===== src/rtl/game_pkg.sv =====
// Shared types and constants for the frame event tracker: player life-cycle states,
// default point/frame values, flag bit positions and a constant binary-to-BCD helper.
package game_pkg;

  typedef enum logic [1:0] {
    ALIVE     = 2'd0,
    DYING     = 2'd1,
    RESPAWN   = 2'd2,
    GAME_OVER = 2'd3
  } player_state_t;

  localparam int LIVES_INIT_DEF     = 3;
  localparam int DYING_FRAMES_DEF   = 30;
  localparam int RESPAWN_FRAMES_DEF = 60;
  localparam int SCORE_W_DEF        = 16;
  localparam int ALIEN_PTS_DEF      = 250;
  localparam int GOLD_PTS_DEF       = 500;

  localparam int FCNT_W = 8;

  localparam int NFLAGS    = 4;
  localparam int FLG_ALIEN = 0;
  localparam int FLG_GOLD  = 1;
  localparam int FLG_HIT   = 2;
  localparam int FLG_FIRE  = 3;

  // Elaboration-time conversion of point constants into packed BCD (16 digits).
  function automatic logic [63:0] bin_to_bcd(input int unsigned val);
    int unsigned v;
    logic [63:0] r;
    v = val;
    r = '0;
    for (int i = 0; i < 16; i++) begin
      r[4*i +: 4] = 4'(v % 10);
      v = v / 10;
    end
    return r;
  endfunction

endpackage


===== src/rtl/score_accum.sv =====
// Saturating score register. Binary add by default; packed-BCD add with digit-wise
// decimal carry when SCORE_BCD_EN is defined.
module score_accum
  import game_pkg::*;
#(
  parameter int SCORE_W   = SCORE_W_DEF,
  parameter int ALIEN_PTS = ALIEN_PTS_DEF,
  parameter int GOLD_PTS  = GOLD_PTS_DEF
) (
  input  logic               clk,
  input  logic               resetN,
  input  logic               add_alien_i,
  input  logic               add_gold_i,
  output logic [SCORE_W-1:0] score_o
);

  logic [SCORE_W-1:0] score_q, score_d;

`ifdef SCORE_BCD_EN
  localparam int NDIG = SCORE_W / 4;
  localparam logic [63:0] ALIEN_BCD = bin_to_bcd(ALIEN_PTS);
  localparam logic [63:0] GOLD_BCD  = bin_to_bcd(GOLD_PTS);
  localparam logic [63:0] BOTH_BCD  = bin_to_bcd(ALIEN_PTS + GOLD_PTS);

  logic [SCORE_W-1:0] delta;
  logic [SCORE_W-1:0] sum;
  logic [4:0]         dsum;
  logic               carry;

  always_comb begin
    delta = '0;
    case ({add_gold_i, add_alien_i})
      2'b01:   delta = ALIEN_BCD[SCORE_W-1:0];
      2'b10:   delta = GOLD_BCD[SCORE_W-1:0];
      2'b11:   delta = BOTH_BCD[SCORE_W-1:0];
      default: delta = '0;
    endcase
    sum   = '0;
    carry = 1'b0;
    dsum  = '0;
    for (int i = 0; i < NDIG; i++) begin
      dsum = {1'b0, score_q[4*i +: 4]} + {1'b0, delta[4*i +: 4]} + {4'd0, carry};
      if (dsum > 5'd9) begin
        dsum  = dsum - 5'd10;
        carry = 1'b1;
      end else begin
        carry = 1'b0;
      end
      sum[4*i +: 4] = dsum[3:0];
    end
    score_d = score_q;
    if (add_alien_i || add_gold_i) begin
      score_d = carry ? {NDIG{4'h9}} : sum;
    end
  end
`else
  localparam int SUM_W = SCORE_W + 11;

  logic [SUM_W-1:0] delta;
  logic [SUM_W-1:0] sum;

  always_comb begin
    delta = '0;
    if (add_alien_i) delta = delta + SUM_W'(ALIEN_PTS);
    if (add_gold_i)  delta = delta + SUM_W'(GOLD_PTS);
    sum     = {11'd0, score_q} + delta;
    score_d = score_q;
    if (add_alien_i || add_gold_i) begin
      score_d = (sum > {11'd0, {SCORE_W{1'b1}}}) ? {SCORE_W{1'b1}} : sum[SCORE_W-1:0];
    end
  end
`endif

  always_ff @(posedge clk) begin
    if (resetN) score_q <= '0;
    else        score_q <= score_d;
  end

  assign score_o = score_q;

endmodule


===== src/rtl/frame_event_tracker.sv =====
// Latches per-pixel collision flags over a frame, publishes them as 1-cycle pulses at the
// next startOfFrame, and runs score/lives/player FSM. Score format set by SCORE_BCD_EN.
//
// state     | meaning
// ALIVE     | player active, hits honoured, player_awake=1
// DYING     | death animation, counts DYING_FRAMES frames
// RESPAWN   | respawn delay, counts RESPAWN_FRAMES frames
// GAME_OVER | terminal until reset, all pulses and scoring suppressed
module frame_event_tracker
  import game_pkg::*;
#(
  parameter int LIVES_INIT     = LIVES_INIT_DEF,
  parameter int DYING_FRAMES   = DYING_FRAMES_DEF,
  parameter int RESPAWN_FRAMES = RESPAWN_FRAMES_DEF,
  parameter int SCORE_W        = SCORE_W_DEF,
  parameter int ALIEN_PTS      = ALIEN_PTS_DEF,
  parameter int GOLD_PTS       = GOLD_PTS_DEF
) (
  input  logic               clk,
  input  logic               resetN,
  input  logic               startOfFrame,
  input  logic               player_died,
  input  logic               alien_died_a,
  input  logic               player_eat_gold_1,
  input  logic               colision_fire,
  output logic               player_awake,
  output logic               player_hit_pulse,
  output logic               alien_kill_pulse,
  output logic               gold_taken_pulse,
  output logic               shot_done_pulse,
  output logic [2:0]         lives,
  output logic [SCORE_W-1:0] score,
  output logic               game_over
);

  player_state_t     state_q, state_d;
  logic [NFLAGS-1:0] sticky_q, sticky_d;
  logic [NFLAGS-1:0] pulse_q, pulse_d;
  logic [FCNT_W-1:0] fcnt_q, fcnt_d;
  logic [2:0]        lives_q, lives_d;
  logic [NFLAGS-1:0] flags;

  assign flags = {colision_fire, player_died, player_eat_gold_1, alien_died_a};

  always_comb begin
    sticky_d = startOfFrame ? flags : (sticky_q | flags);
    pulse_d  = '0;
    state_d  = state_q;
    fcnt_d   = fcnt_q;
    lives_d  = lives_q;
    if (startOfFrame && state_q != GAME_OVER) begin
      pulse_d = sticky_q;
      // A hit outside ALIVE is dropped together with its sticky bit.
      if (state_q != ALIVE) pulse_d[FLG_HIT] = 1'b0;
    end
    if (startOfFrame) begin
      case (state_q)
        ALIVE: begin
          if (pulse_d[FLG_HIT]) begin
            state_d = DYING;
            fcnt_d  = FCNT_W'(DYING_FRAMES - 1);
            lives_d = (lives_q == 3'd0) ? 3'd0 : lives_q - 3'd1;
          end
        end
        DYING: begin
          if (fcnt_q == '0) begin
            state_d = (lives_q == 3'd0) ? GAME_OVER : RESPAWN;
            fcnt_d  = FCNT_W'(RESPAWN_FRAMES - 1);
          end else begin
            fcnt_d = fcnt_q - 1'b1;
          end
        end
        RESPAWN: begin
          if (fcnt_q == '0) state_d = ALIVE;
          else              fcnt_d  = fcnt_q - 1'b1;
        end
        default: state_d = GAME_OVER;
      endcase
    end
  end

  always_ff @(posedge clk) begin
    if (resetN) begin
      state_q  <= ALIVE;
      sticky_q <= '0;
      pulse_q  <= '0;
      fcnt_q   <= '0;
      lives_q  <= 3'(LIVES_INIT);
    end else begin
      state_q  <= state_d;
      sticky_q <= sticky_d;
      pulse_q  <= pulse_d;
      fcnt_q   <= fcnt_d;
      lives_q  <= lives_d;
    end
  end

  score_accum #(
    .SCORE_W  (SCORE_W),
    .ALIEN_PTS(ALIEN_PTS),
    .GOLD_PTS (GOLD_PTS)
  ) u_score (
    .clk        (clk),
    .resetN     (resetN),
    .add_alien_i(pulse_d[FLG_ALIEN]),
    .add_gold_i (pulse_d[FLG_GOLD]),
    .score_o    (score)
  );

  assign player_awake     = (state_q == ALIVE);
  assign game_over        = (state_q == GAME_OVER);
  assign alien_kill_pulse = pulse_q[FLG_ALIEN];
  assign gold_taken_pulse = pulse_q[FLG_GOLD];
  assign player_hit_pulse = pulse_q[FLG_HIT];
  assign shot_done_pulse  = pulse_q[FLG_FIRE];
  assign lives            = lives_q;

endmodule


===== config.mk =====
export PLATFORM = ihp-sg13g2
export DESIGN_NAME = frame_event_tracker
export DESIGN_NICKNAME = d
export VERILOG_FILES = /design/src/rtl/game_pkg.sv /design/src/rtl/score_accum.sv /design/src/rtl/frame_event_tracker.sv
export SDC_FILE = /design/constraint.sdc
export NUM_CORES = 1
export LEC_CHECK = 0
export BUFFER_PORTS_ARGS = -buffer_cell sg13g2_buf_2
export CAP_MARGIN = 20
export CORE_MARGIN = 18
export CORE_UTILIZATION = 41
export DETAILED_ROUTE_END_ITERATION = 8
export GPL_TIMING_DRIVEN = 0
export HOLD_SLACK_MARGIN = 0.05
export SLEW_MARGIN = 10
export SYNTH_ARGS = -nofsm -noshare
export SYNTH_HDL_FRONTEND = slang
export SYNTH_HIERARCHICAL = 1
export SYNTH_SLANG_ARGS = --single-unit

===== constraint.sdc =====
create_clock -name clk -period 2 [get_ports clk]
set_clock_uncertainty 0.05 [all_clocks]
set_input_delay 0.5 -clock clk [delete_from_list [all_inputs] [get_ports clk]]
set_output_delay 0.5 -clock clk [all_outputs]
set_load 0.01 [all_outputs]

# Word-level counts from Yosys, hierarchy flattened
# Cells that the tools add are included.
[totals]
ff_bits = 37
input_bits = 7
output_inout_bits = 25
wordCells = 49
[classes]
n_addsub = 4
magnitude_cmp = 1
n_eq_ne = 8
mux = 16
bitwise_logic = 2
n_reduce_logical = 11
[op_table]
columns = ["cell", "count"]
rows = [
  ["$mux 8", 4],
  ["$add 16x27->27", 1],
  ["$gt 27x16->1 const B", 1],
  ["$mux 27", 1],
  ["$pmux 8 s3", 1],
  ["$mux 16", 1],
  ["$add 8x9->10 const B", 1],
  ["$logic_not 8->1", 1],
  ["$ne 2x2->1 const B", 4],
  ["$reduce_and 4->1", 2],
  ["$sub 8x1->8 const B", 1],
  ["$mux 2", 3],
  ["$mux 3", 2],
  ["$pmux 2 s3", 1],
  ["$eq 2x2->1 const B", 2],
  ["$mux 4", 1],
  ["$or 4x4->4", 1],
  ["$logic_not 3->1", 1],
  ["$reduce_and 3->1", 1],
  ["$reduce_bool 3->1", 1],
  ["$sub 3x1->3 const B", 1],
  ["$eq 2x1->1 const B", 1],
  ["$logic_not 2->1", 1],
  ["$mux 1", 2],
  ["other kinds (6)", 6],
]

# Depth between registers and ports, before layout
# Gate-level depths: netlist (run 1).
[logic_depth]
depth_word = 9
mapped_depth = 13
depth_no_buf = 9

# Hierarchy
# The synthesis (run 1) kept the hierarchy.
[modules_own_cells]
columns = ["module", "n_inst", "cells_each", "area_per_inst_um2", "seq_area_each_um2"]
rows = [
  ["score_accum", 1, 180, 2365.9, 783.8],
  ["frame_event_tracker", 1, 126, 2108.3, 1028.8],
]

# Worst setup path after synthesis (run 1)
# OpenSTA, ideal clock, no wires.
[synth_timing]
path_kind = "input to register"
start = "input port startOfFrame"
end = "register u_score.score_q[4], in the netlist u_score/score_o[4]"
setup_time_ps = 139
arrival_ps = 1813
required_ps = 1811
path_slack_ps = -2
path_stages = 13
n_path_buf = 4
cell_sequence = "buf_8 > inv_1 > nor2_1 > and2_1 > buf_8 > nand2_2 > or3_1 > a221oi_1 > o21ai_1 > buf_4 > or2_1 > buf_4 > a221oi_1"
[synth_between]
elab_cells_between_ends = 9
classes_between = "add/sub: 2; order compare: 1; mux: 4; reduce/logical: 2"
[synth_rtl]
columns = ["element", "line_no", "source"]
rows = [
  ["start, declared", "frame_event_tracker.sv:21", "input logic startOfFrame,"],
  ["$logic_and 1x1->1 (*)", "frame_event_tracker.sv:51", "if (startOfFrame && state_q != GAME_OVER) begin"],
  ["$mux 3 (*)", "frame_event_tracker.sv:51", ""],
  ["net pulse_d[1]", "frame_event_tracker.sv:38", "logic [NFLAGS-1:0] pulse_q, pulse_d;"],
  ["$mux 27", "score_accum.sv:65", "if (add_gold_i) delta = delta + SUM_W'(GOLD_PTS);"],
  ["$add 16x27->27", "score_accum.sv:66", "sum = {11'd0, score_q} + delta;"],
  ["$gt 27x16->1", "score_accum.sv:69", "score_d = (sum > {11'd0, {SCORE_W{1'b1}}}) ? {SCORE_W{1'b1}} : sum[SCORE_W-1:0];"],
  ["$mux 16", "score_accum.sv:69", ""],
  ["end signal, assigned", "score_accum.sv:76", "else score_q <= score_d;"],
  ["end, declared", "score_accum.sv:17", "logic [SCORE_W-1:0] score_q, score_d;"],
]
# The timed path passes the listed nets; every way through them passes the cells marked *.
# A chain may end at the register's enable or synchronous reset.

# Worst setup path after layout (run 1)
[layout_timing]
start = "register state_q[1]"
end = "register u_score.score_q[15], in the netlist u_score/score_o[15]"
[layout_between]
elab_cells_between_ends = 10
classes_between = "add/sub: 2; order compare: 1; eq/ne: 1; mux: 4; reduce/logical: 2"
[layout_rtl]
columns = ["element", "line_no", "source"]
rows = [
  ["start, declared", "frame_event_tracker.sv:36", "player_state_t state_q, state_d;"],
  ["start signal, assigned", "frame_event_tracker.sv:90", "state_q <= state_d;"],
  ["$ne 2x2->1 (*)", "frame_event_tracker.sv:51", ""],
  ["$logic_and 1x1->1 (*)", "frame_event_tracker.sv:51", ""],
  ["$mux 3 (*)", "frame_event_tracker.sv:51", ""],
  ["net pulse_d[1]", "frame_event_tracker.sv:38", ""],
  ["$mux 27", "score_accum.sv:65", ""],
  ["$add 16x27->27", "score_accum.sv:66", ""],
  ["$gt 27x16->1", "score_accum.sv:69", ""],
  ["$mux 16", "score_accum.sv:69", ""],
]
# Marks and branches as above.

==> flow_summary.json, run 1 <==
{
  "status": "finished clean",
  "die_w_um": 140,
  "crit_type": "reg -> reg",
  "htreeDepth": 3,
  "start_util": 0.421,
  "synth.area.top_cells": "dfrbpq_1 41%, o21ai_1 6.1%, a21oi_1 5.7%",
  "p_per_area_nw_per_um2": 307,
  "ff_latch_area_sq_um": 1820,
  "grt.total_usage": 0.0626,
  "reg2reg_from": "state_q[1]",
  "leakagePower_uw": 0.343,
  "required_ns": 2.06,
  "holdWs_ns": 0.224,
  "reg2reg_to": "u_score/score_o[15]",
  "ff2ff_setup_slack_ns": 0.09,
  "synth-warning-count": 4,
  "dpl.hpwl_mm": 6.44,
  "crit_path_max_fanout": 8,
  "grt_pass1_vias": 2272,
  "ys.flop_type": "dfrbpq_1",
  "syn_inst": 306,
  "vdd_drop_max_uv": 8300,
  "slew_headroom": 0.836,
  "numCtsBuffers": 9,
  "yosysUniqueCellTypes": 34,
  "drt_iter0_drc": 148,
  "place_congestion": 0.465,
  "ys_seq_area_frac": 0.405,
  "grt_pass1_wl_mm": 14.0,
  "hold_depth": 1,
  "dp_cells": 390,
  "cts_sinks": 37,
  "cts_tree": "done",
  "hold_viol": 0,
  "ys_ff_latch": 37,
  "core_area_sq_um": 10600,
  "path_clk_slew_ns": 0.04,
  "grt_overflow": 0,
  "routedWlPerCell_um": 20.8,
  "syn_area_sq_um": 4470,
  "drt_pass1_iterations": 4,
  "cts_root_buffer": "buf_4",
  "finalWirelength_mm": 8.58,
  "die_y_um": 140,
  "maxCapViolations": 0,
  "endpoint_kind": "flop",
  "multiInputGateArea_sq_um": 2270,
  "num_vias": 2357,
  "hold_buffers": 0,
  "arrival_ns": 1.98,
  "cp-start-kind": "flop",
  "fin_nets": 419,
  "syn_area_per_cell_sq_um": 14.6,
  "rows": 27,
  "min_period_ns": 1.91,
  "io_pins": 32,
  "final_cells": 413,
  "clk_latency_ns": 0.22,
  "grt_start_max_net_pins": 9,
  "setup_viol": 0,
  "tap_cells": 0,
  "setup_tns_ns": 0,
  "portBuffers": 31,
  "tightest_slew_ns": 0.411,
  "synth_commonest_cells": "37 x dfrbpq_1, 30 x o21ai_1, 29 x nor2_1",
  "n_antenna_cell": 0,
  "fillCellCount": 656,
  "min_to": "pulse_q[3]",
  "yosysMostFrequentCell": "dfrbpq_1",
  "hold_start": "sticky_q[3]",
  "syn_to_final_growth_pct": 23.0,
  "slew_violations": 0,
  "clockBufferDepth": 2,
  "synth_top_area_frac": 0.405,
  "drv_fanout": 0,
  "finalCritPeriodShare": 0.957,
  "finalPower_uw": 1690,
  "drive_gt1_frac": 0.167,
  "worstRegToRegCells": 15,
  "rsz0062_at_grt": "true",
  "yosysTopAreaCell": "dfrbpq_1",
  "max_freq_mhz": 522,
  "drcViolationCount": 0,
  "antenna_left": 0,
  "holdCritPathClass": "reg -> reg",
  "dieArea_sq_um": 19700,
  "antenna_found_initial": 0,
  "vias_per_cell": 5.71
}
-- sequential cells by signal (all words and copies together) (netlist names) --
name	flops
state_q	2
fcnt_q	8
u_score/score_o	16
sticky_q	4
lives	3
pulse_q	4
-- cell usage in the layout, fill, tap and decap left out, types with 2 or more instances in the layout --
| cell type | instances |
|---|---|
| nand2b_1 | 5 |
| nor2b_1 | 11 |
| buf_4 | 11 |
| buf_1 | 33 |
| a22oi_1 | 3 |
| nor3_1 | 13 |
| a21oi_2 | 2 |
| nor2_2 | 2 |
| and2_1 | 16 |
| xor2_1 | 3 |
| dfrbpq_2 | 2 |
| inv_1 | 23 |
| nor4_1 | 3 |
| tiehi | 37 |
| dfrbpq_1 | 35 |
| a221oi_1 | 10 |
| nor4_2 | 3 |
| buf_8 | 9 |
| a21o_1 | 9 |
| nor2_1 | 28 |
| nand3b_1 | 4 |
| nand4_1 | 5 |
| xnor2_1 | 9 |
| o21ai_1 | 30 |
| nand3_1 | 13 |
| buf_2 | 34 |
| a21oi_1 | 27 |
| nand2_1 | 16 |
| buf_16 | 2 |
| or2_1 | 4 |
| mux2_1 | 3 |
-- cells by family (layout without fill, tap and decap cells) --
family	count (synthesis)	after routing	synth area share
buf+inv	41	113	0.0892
simple gates	130	130	0.265
mux	3	3	0.0122
compound gates	81	81	0.186
flops	37	37	0.405
other cells	2	37	0.00324
xor+xnor	12	12	0.0389
-- layout make-up --
type / count / share of cell area
multi-input cells: 226 / 0.412
flip-flops and latches: 37 / 0.330
repair buffers: 65 / 0.126
tie cells: 37 / 0.0488
plain buffers: 15 / 0.0336
clock buffers: 9 / 0.0237
inverters: 21 / 0.0231
clock inverters: 3 / 0.00297
-- through the flow --
step	util	area [sq um]	setup slack, ns
global placement	0.471	5010	-0.361
global route	0.518	5500	-0.0585
detailed placement	0.484	5140	-1.03
finish	0.518	5500	0.0851
floorplan	-	4730	0.0170
CTS	0.517	5500	0.00360
-- report_power, final --
part,switching (uW),internal [uW],total [uW]
clock network,169,169,338
registers,33.7,1050,1080
logic,149,123,273
total,352,1340,1690
-- metal layers --
metal | global-route usage | up-vias | wire length [um]
Metal5 | 0 | - | 0
Metal4 | 0 | 0 | 472
Metal3 | 0.0849 | 74 | 3400
Metal2 | 0.177 | 1015 | 4710
Metal1 | - | 1268 | -
-- timing repair --
action                     4_1_cts  5_1_grt
pin swaps                       10        9
gates resized for setup         31        6
setup buffers                   12        6
setup endpoints to repair       16       15
-- worst max-delay path: stages (launching register included) --
cell and delay, ns:
dfrbpq_2 0.20, buf_8 0.09, and2_1 0.09, nor2_2 0.06, and2_2 0.12, buf_8 0.08, buf_16 0.07, buf_1 0.07
a21oi_1 0.08, a221oi_1 0.27, o21ai_1 0.13, buf_4 0.10, buf_2 0.10, buf_8 0.09, o21ai_1 0.11, and2_1 0.10
-- worst max-delay path by stage --
stage                            start             endpoint  depth (start not counted)
final                       state_q[1]  u_score/score_o[15]                         15
after global routing        state_q[0]   u_score/score_o[2]                         14
after CTS                 startOfFrame   u_score/score_o[2]                         16
after detailed placement  startOfFrame   u_score/score_o[2]                         18
after global placement    startOfFrame   u_score/score_o[4]                         14
after floorplan           startOfFrame   u_score/score_o[4]                         13
Power figures use the tool's default switching activity.
==> run 2, diff against run 1 <==
--- a/config.mk
+++ b/config.mk
@@ -7,11 +7,12 @@
 export LEC_CHECK = 0
 export BUFFER_PORTS_ARGS = -buffer_cell sg13g2_buf_2
 export CAP_MARGIN = 20
-export CORE_MARGIN = 18
+export CORE_MARGIN = 35
 export CORE_UTILIZATION = 41
 export DETAILED_ROUTE_END_ITERATION = 8
 export GPL_TIMING_DRIVEN = 0
 export HOLD_SLACK_MARGIN = 0.05
+export PLACE_DENSITY = 0.59
 export SLEW_MARGIN = 10
 export SYNTH_ARGS = -nofsm -noshare
 export SYNTH_HDL_FRONTEND = slang
==> run 2 against run 1 <==
Final cell count fell by 0.73%; first-iteration DRC count rose by 14%; routed wire length rose by 6.1%; die area rose by 54%; non-clock buffer count fell by 3; register-to-register slack barely moved; critical endpoint is now u_score/score_o[2].
==> flow_summary.json, run 2 (synthesis gave the netlist of run 1 again) <==
{
  "endpoint_kind": "flop",
  "crit_path_max_fanout": 8,
  "leakagePower_uw": 0.320,
  "clk_latency_ns": 0.23,
  "status": "finished clean",
  "final_util": 0.540,
  "cts_sinks": 37,
  "cp_top_family": "buffers and inverters",
  "cts_root_buffer": "buf_4",
  "seqPwrFrac": 0.633,
  "antenna_left": 0,
  "p_int_uw": 1340,
  "numCtsBuffers": 9,
  "holdWs_ns": 0.228,
  "slew_headroom": 0.840,
  "dpl.hpwl_mm": 6.96,
  "crit_type": "in -> reg",
  "n_antenna_cell": 0,
  "cts_tree": "done",
  "holdCritPathClass": "reg -> reg",
  "largest_reg_flops": 16,
  "hold_viol": 0,
  "drt_iter0_drc": 169,
  "clockBufferDepth": 2,
  "required_ns": 2.04,
  "switching_share": 0.212,
  "max_freq_mhz": 516,
  "dieArea_sq_um": 30400,
  "layout_common_cells": "37 x tiehi, 35 x dfrbpq_1, 35 x buf_2",
  "tap_cells": 0,
  "portBuffers": 31,
  "cp_slowest_stage_delay_ns": 0.15,
  "grt_pass1_vias": 2359,
  "die_y_um": 174,
  "combPwrFrac": 0.164,
  "drv_fanout": 0,
  "drt_pass1_iterations": 4,
  "num_vias": 2332,
  "grt_start_max_net_pins": 9,
  "syn_to_final_growth_pct": 23.4,
  "cp_num_buf_inv": 8,
  "io_pins": 32,
  "layout.cells.most_common": "tiehi",
  "slew_violations": 0,
  "die_w_um": 174,
  "arrival_ns": 1.98,
  "min_period_ns": 1.94,
  "p_clk_frac": 0.203,
  "htreeDepth": 3,
  "cpMostUsedCell": "buf_16",
  "critPathSlowestCell": "and2_2",
  "vias_per_cell": 5.69,
  "fillCellCount": 608,
  "drcViolationCount": 0,
  "path_clk_slew_ns": 0.04,
  "drive_gt1_frac": 0.173,
  "grt.total_usage": 0.0414,
  "cp-start-kind": "input port",
  "path_cells": "buf_8 > buf_16 > inv_8 > nor2_2 > and2_2 > buf_16 > nand2_2 > or3_1 > a221oi_1 > buf_2 > o21ai_1 > buf_4 > or2_1 > buf_8 > buf_16 > a221oi_1",
  "p_per_area_nw_per_um2": 308,
  "finalWirelength_mm": 9.11,
  "routedWlPerCell_um": 22.2,
  "antenna_found_initial": 0,
  "setup_viol": 0,
  "rows": 26,
  "p_sw_uw": 360,
  "tightest_slew_ns": 0.400,
  "rsz0062_at_grt": "true",
  "maxCapViolations": 0,
  "grt_overflow": 0,
  "finalCritPeriodShare": 0.970,
  "place_congestion": 0.492,
  "vdd_drop_max_uv": 5220,
  "hold_buffers": 0,
  "grt_pass1_wl_mm": 14.7,
  "start_util": 0.437,
  "fin_nets": 416,
  "core_area_sq_um": 10200
}
run 2: cell count changes in the layout (fill, tap and decap cells not counted), sizes merged:
cell / before / now
buf: 89 / 86
run 2: worst register-to-register path: stages, from the launching register on:
cell and delay [ns]:
dfrbpq_2 0.22, buf_16 0.09, and2_2 0.09, nor2_2 0.05
and2_2 0.15, buf_16 0.09, nand2_2 0.06, or3_1 0.15
a221oi_1 0.15, buf_2 0.13, o21ai_1 0.06, buf_4 0.08
or2_1 0.11, buf_8 0.09, buf_16 0.08, a221oi_1 0.11
run 2: cell type report:
class                      count  area, sq um  area share
multi-input combinational    226         2270       0.411
timing repair buffer          62          711       0.129
tie                           37          269      0.0486
clock inverter                 3         16.3     0.00296
clock buffer                   9          131      0.0237
inverter                      21          127      0.0230
sequential                    37         1820       0.329
buffer                        15          185      0.0335
run 2: final timing paths:
kind | start | end | slack (ns) | depth (start not counted)
worst max-delay path | startOfFrame | u_score/score_o[2] | 0.06 | 16
worst min-delay path | sticky_q[3] | pulse_q[3] | 0.23 | 1
worst max register to register | state_q[0] | u_score/score_o[2] | 0.09 | 15
worst min register to register | sticky_q[3] | pulse_q[3] | 0.23 | 1
run 2: stage by stage:
stage | instances | worst slack [ns] | total power (uW) | area [sq um] | TNS [ns]
2_1_floorplan | 341 | 0.0170 | 1270 | 4730 | 0
4_1_cts | 411 | -0.0239 | 1730 | 5590 | -0.0239
5_1_grt | 410 | -0.00680 | 1790 | 5520 | -0.0119
6_report | 410 | 0.0605 | 1700 | 5520 | 0
3_3_place_gp | 372 | -0.330 | 1340 | 5010 | -3.36
3_5_place_dp | 390 | -0.997 | 1350 | 5140 | -12.80
run 2: layer usage:
metal   share of wire  GRT usage  routed length, um
Metal2           0.54      0.106               4950
Metal4          0.029          0                261
Metal5              0          0                  0
Metal3           0.43     0.0638               3900
run 2: power groups by stage:
stage	Clock (uW)	Combinational, uW	Sequential (uW)
2_1_floorplan	0	187	1090
3_3_place_gp	0	254	1090
3_5_place_dp	0	263	1090
4_1_cts	368	282	1080
5_1_grt	398	307	1080
6_report	345	279	1080
run 2: timing repair:
action / 4_1_cts / 5_1_grt
pin swaps: 10 / 7
setup endpoints to repair: 16 / 15
hold endpoints to repair: 0 / 0
gates resized for setup: 35 / 5
setup buffers: 10 / 4
==> run 3, diff against run 2 <==
--- a/config.mk
+++ b/config.mk
@@ -6,13 +6,14 @@
 export NUM_CORES = 1
 export LEC_CHECK = 0
 export BUFFER_PORTS_ARGS = -buffer_cell sg13g2_buf_2
-export CAP_MARGIN = 20
+export CAP_MARGIN = 10
 export CORE_MARGIN = 35
 export CORE_UTILIZATION = 41
 export DETAILED_ROUTE_END_ITERATION = 8
 export GPL_TIMING_DRIVEN = 0
 export HOLD_SLACK_MARGIN = 0.05
 export PLACE_DENSITY = 0.59
+export REMOVE_ABC_BUFFERS = 1
 export SLEW_MARGIN = 10
 export SYNTH_ARGS = -nofsm -noshare
 export SYNTH_HDL_FRONTEND = slang
==> run 3 against run 2 <==
Utilization decreased by 0.85 points; power decreased by 0.42%; register-to-register slack improved by 0.03 ns; sequential share of layout area increased by 0.49 points; final area decreased by 1.6%; worst hold slack got worse by 0.0038 ns; critical endpoint is now u_score/score_o[4]; largest cell class unchanged.
==> flow_summary.json, run 3 (synthesis gave the netlist of run 1 again) <==
{
  "slew_headroom": 0.828,
  "finalCritPeriodShare": 0.957,
  "grt_pass1_vias": 2288,
  "metal3_length_mm": 3.82,
  "cts_sinks": 37,
  "antenna_found_initial": 0,
  "io_pins": 32,
  "min_period_ns": 1.91,
  "vias_per_cell": 5.73,
  "layout_common_cells": "48 x buf_1, 37 x tiehi, 36 x dfrbpq_1",
  "wl_metal4_um": 241,
  "grt_pass1_wl_mm": 14.6,
  "drcViolationCount": 0,
  "slew_violations": 0,
  "finalPower_uw": 1690,
  "path_clk_slew_ns": 0.05,
  "p_clk_frac": 0.206,
  "setup_viol": 0,
  "maxCapViolations": 0,
  "wl_metal2_mm": 5.39,
  "fin_nets": 429,
  "arrival_ns": 1.94,
  "dieArea_sq_um": 30400,
  "layout.cells.most_common": "buf_1",
  "path_cells": "buf_4 > inv_4 > nor2_2 > and2_2 > buf_8 > xor2_1 > a22oi_1 > a221oi_1 > o21ai_1 > buf_1 > or2_1 > buf_8 > a221oi_1",
  "die_w_um": 174,
  "tap_cells": 0,
  "place_congestion": 0.502,
  "vdd_drop_max_uv": 8710,
  "drive_gt1_frac": 0.151,
  "p_per_area_nw_per_um2": 312,
  "finalWirelength_mm": 9.45,
  "antenna_left": 0,
  "tightest_slew_ns": 0.431,
  "numCtsBuffers": 9,
  "dpl-instance-area_sq_um": 4910,
  "drt_iter0_drc": 148,
  "htreeDepth": 3,
  "p_int_uw": 1330,
  "clockBufferDepth": 2,
  "grt_overflow": 0,
  "crit_path_max_fanout": 7,
  "num_vias": 2423,
  "dpl.hpwl_mm": 7.03,
  "combPwrFrac": 0.158,
  "drv_fanout": 0,
  "cts_root_buffer": "buf_4",
  "setup_tns_ns": 0,
  "crit_type": "in -> reg",
  "n_antenna_cell": 0,
  "syn_to_final_growth_pct": 21.5,
  "routedWlPerCell_um": 22.3,
  "cp_top_family": "compound AO/OA/AOI/OAI gates",
  "clk_latency_ns": 0.23,
  "cp_num_buf_inv": 5,
  "cts_tree": "done",
  "status": "finished clean",
  "grt_start_max_net_pins": 9,
  "endpoint_kind": "flop",
  "portBuffers": 31,
  "p_sw_uw": 365,
  "largest_reg_flops": 16,
  "fillCellCount": 611,
  "required_ns": 2.03,
  "hold_viol": 0,
  "holdCritPathClass": "reg -> reg",
  "drt_pass1_iterations": 4,
  "rows": 26,
  "die_y_um": 174,
  "core_area_sq_um": 10200,
  "cp-start-kind": "input port",
  "max_freq_mhz": 522,
  "critPathSlowestCell": "a221oi_1",
  "grt.total_usage": 0.0406,
  "leakagePower_uw": 0.321,
  "fin_area_sq_um": 5440,
  "start_util": 0.437,
  "switching_share": 0.215,
  "hold_buffers": 0,
  "cp_slowest_stage_delay_ns": 0.22,
  "seqPwrFrac": 0.637
}
## run 3: repair_timing
| item | 4_1_cts | 5_1_grt |
|---|---|---|
| setup endpoints to repair | 16 | 14 |
| gates resized for setup | 23 | 6 |
| pin swaps | 6 | 11 |
| setup buffers | 15 | 23 |
## run 3: area by class of cell
class                   count  area [sq um]  share of cell area
clock inverters             3          16.3             0.00300
tie cells                  37           269              0.0494
flip-flops and latches     37          1810               0.334
repair buffers             90           827               0.152
clock buffers               9           131              0.0240
multi-input cells         226          2260               0.415
inverters                  21           122              0.0224
## run 3: stage by stage
stage                     setup WS, ns  cells   util  hold slack, ns
after global routing           -0.0227    423  0.531           0.256
after global placement          -0.958    352  0.462           0.211
after detailed placement        -0.852    378  0.480           0.211
final                           0.0859    423  0.531           0.224
after floorplan                 -0.263    321      -           0.205
after CTS                       0.0235    403  0.513           0.223
## run 3: final timing paths
path / end / slack [ns] / from / cells after the start
worst min-delay path: pulse_q[3] / 0.22 / sticky_q[3] / 1
worst max register to register: u_score/score_o[4] / 0.12 / state_q[0] / 14
worst min register to register: pulse_q[3] / 0.22 / sticky_q[3] / 1
worst max-delay path: u_score/score_o[4] / 0.09 / startOfFrame / 13
## run 3: power by group through the flow
stage               Sequential (uW)  Combinational, uW  Clock (uW)
CTS                            1080                256         366
floorplan                      1090                153           0
detailed placement             1090                245           0
global route                   1080                295         395
global placement               1100                221           0
finish                         1080                267         349
## run 3: routing by layer
metal   global-route usage  part of all wire  vias to the layer above
Metal1                   -                 -                     1282
Metal2               0.106              0.57                     1081
Metal3              0.0608              0.40                       60
Metal4                   0             0.026                        0
Metal5                   0                 0                        -
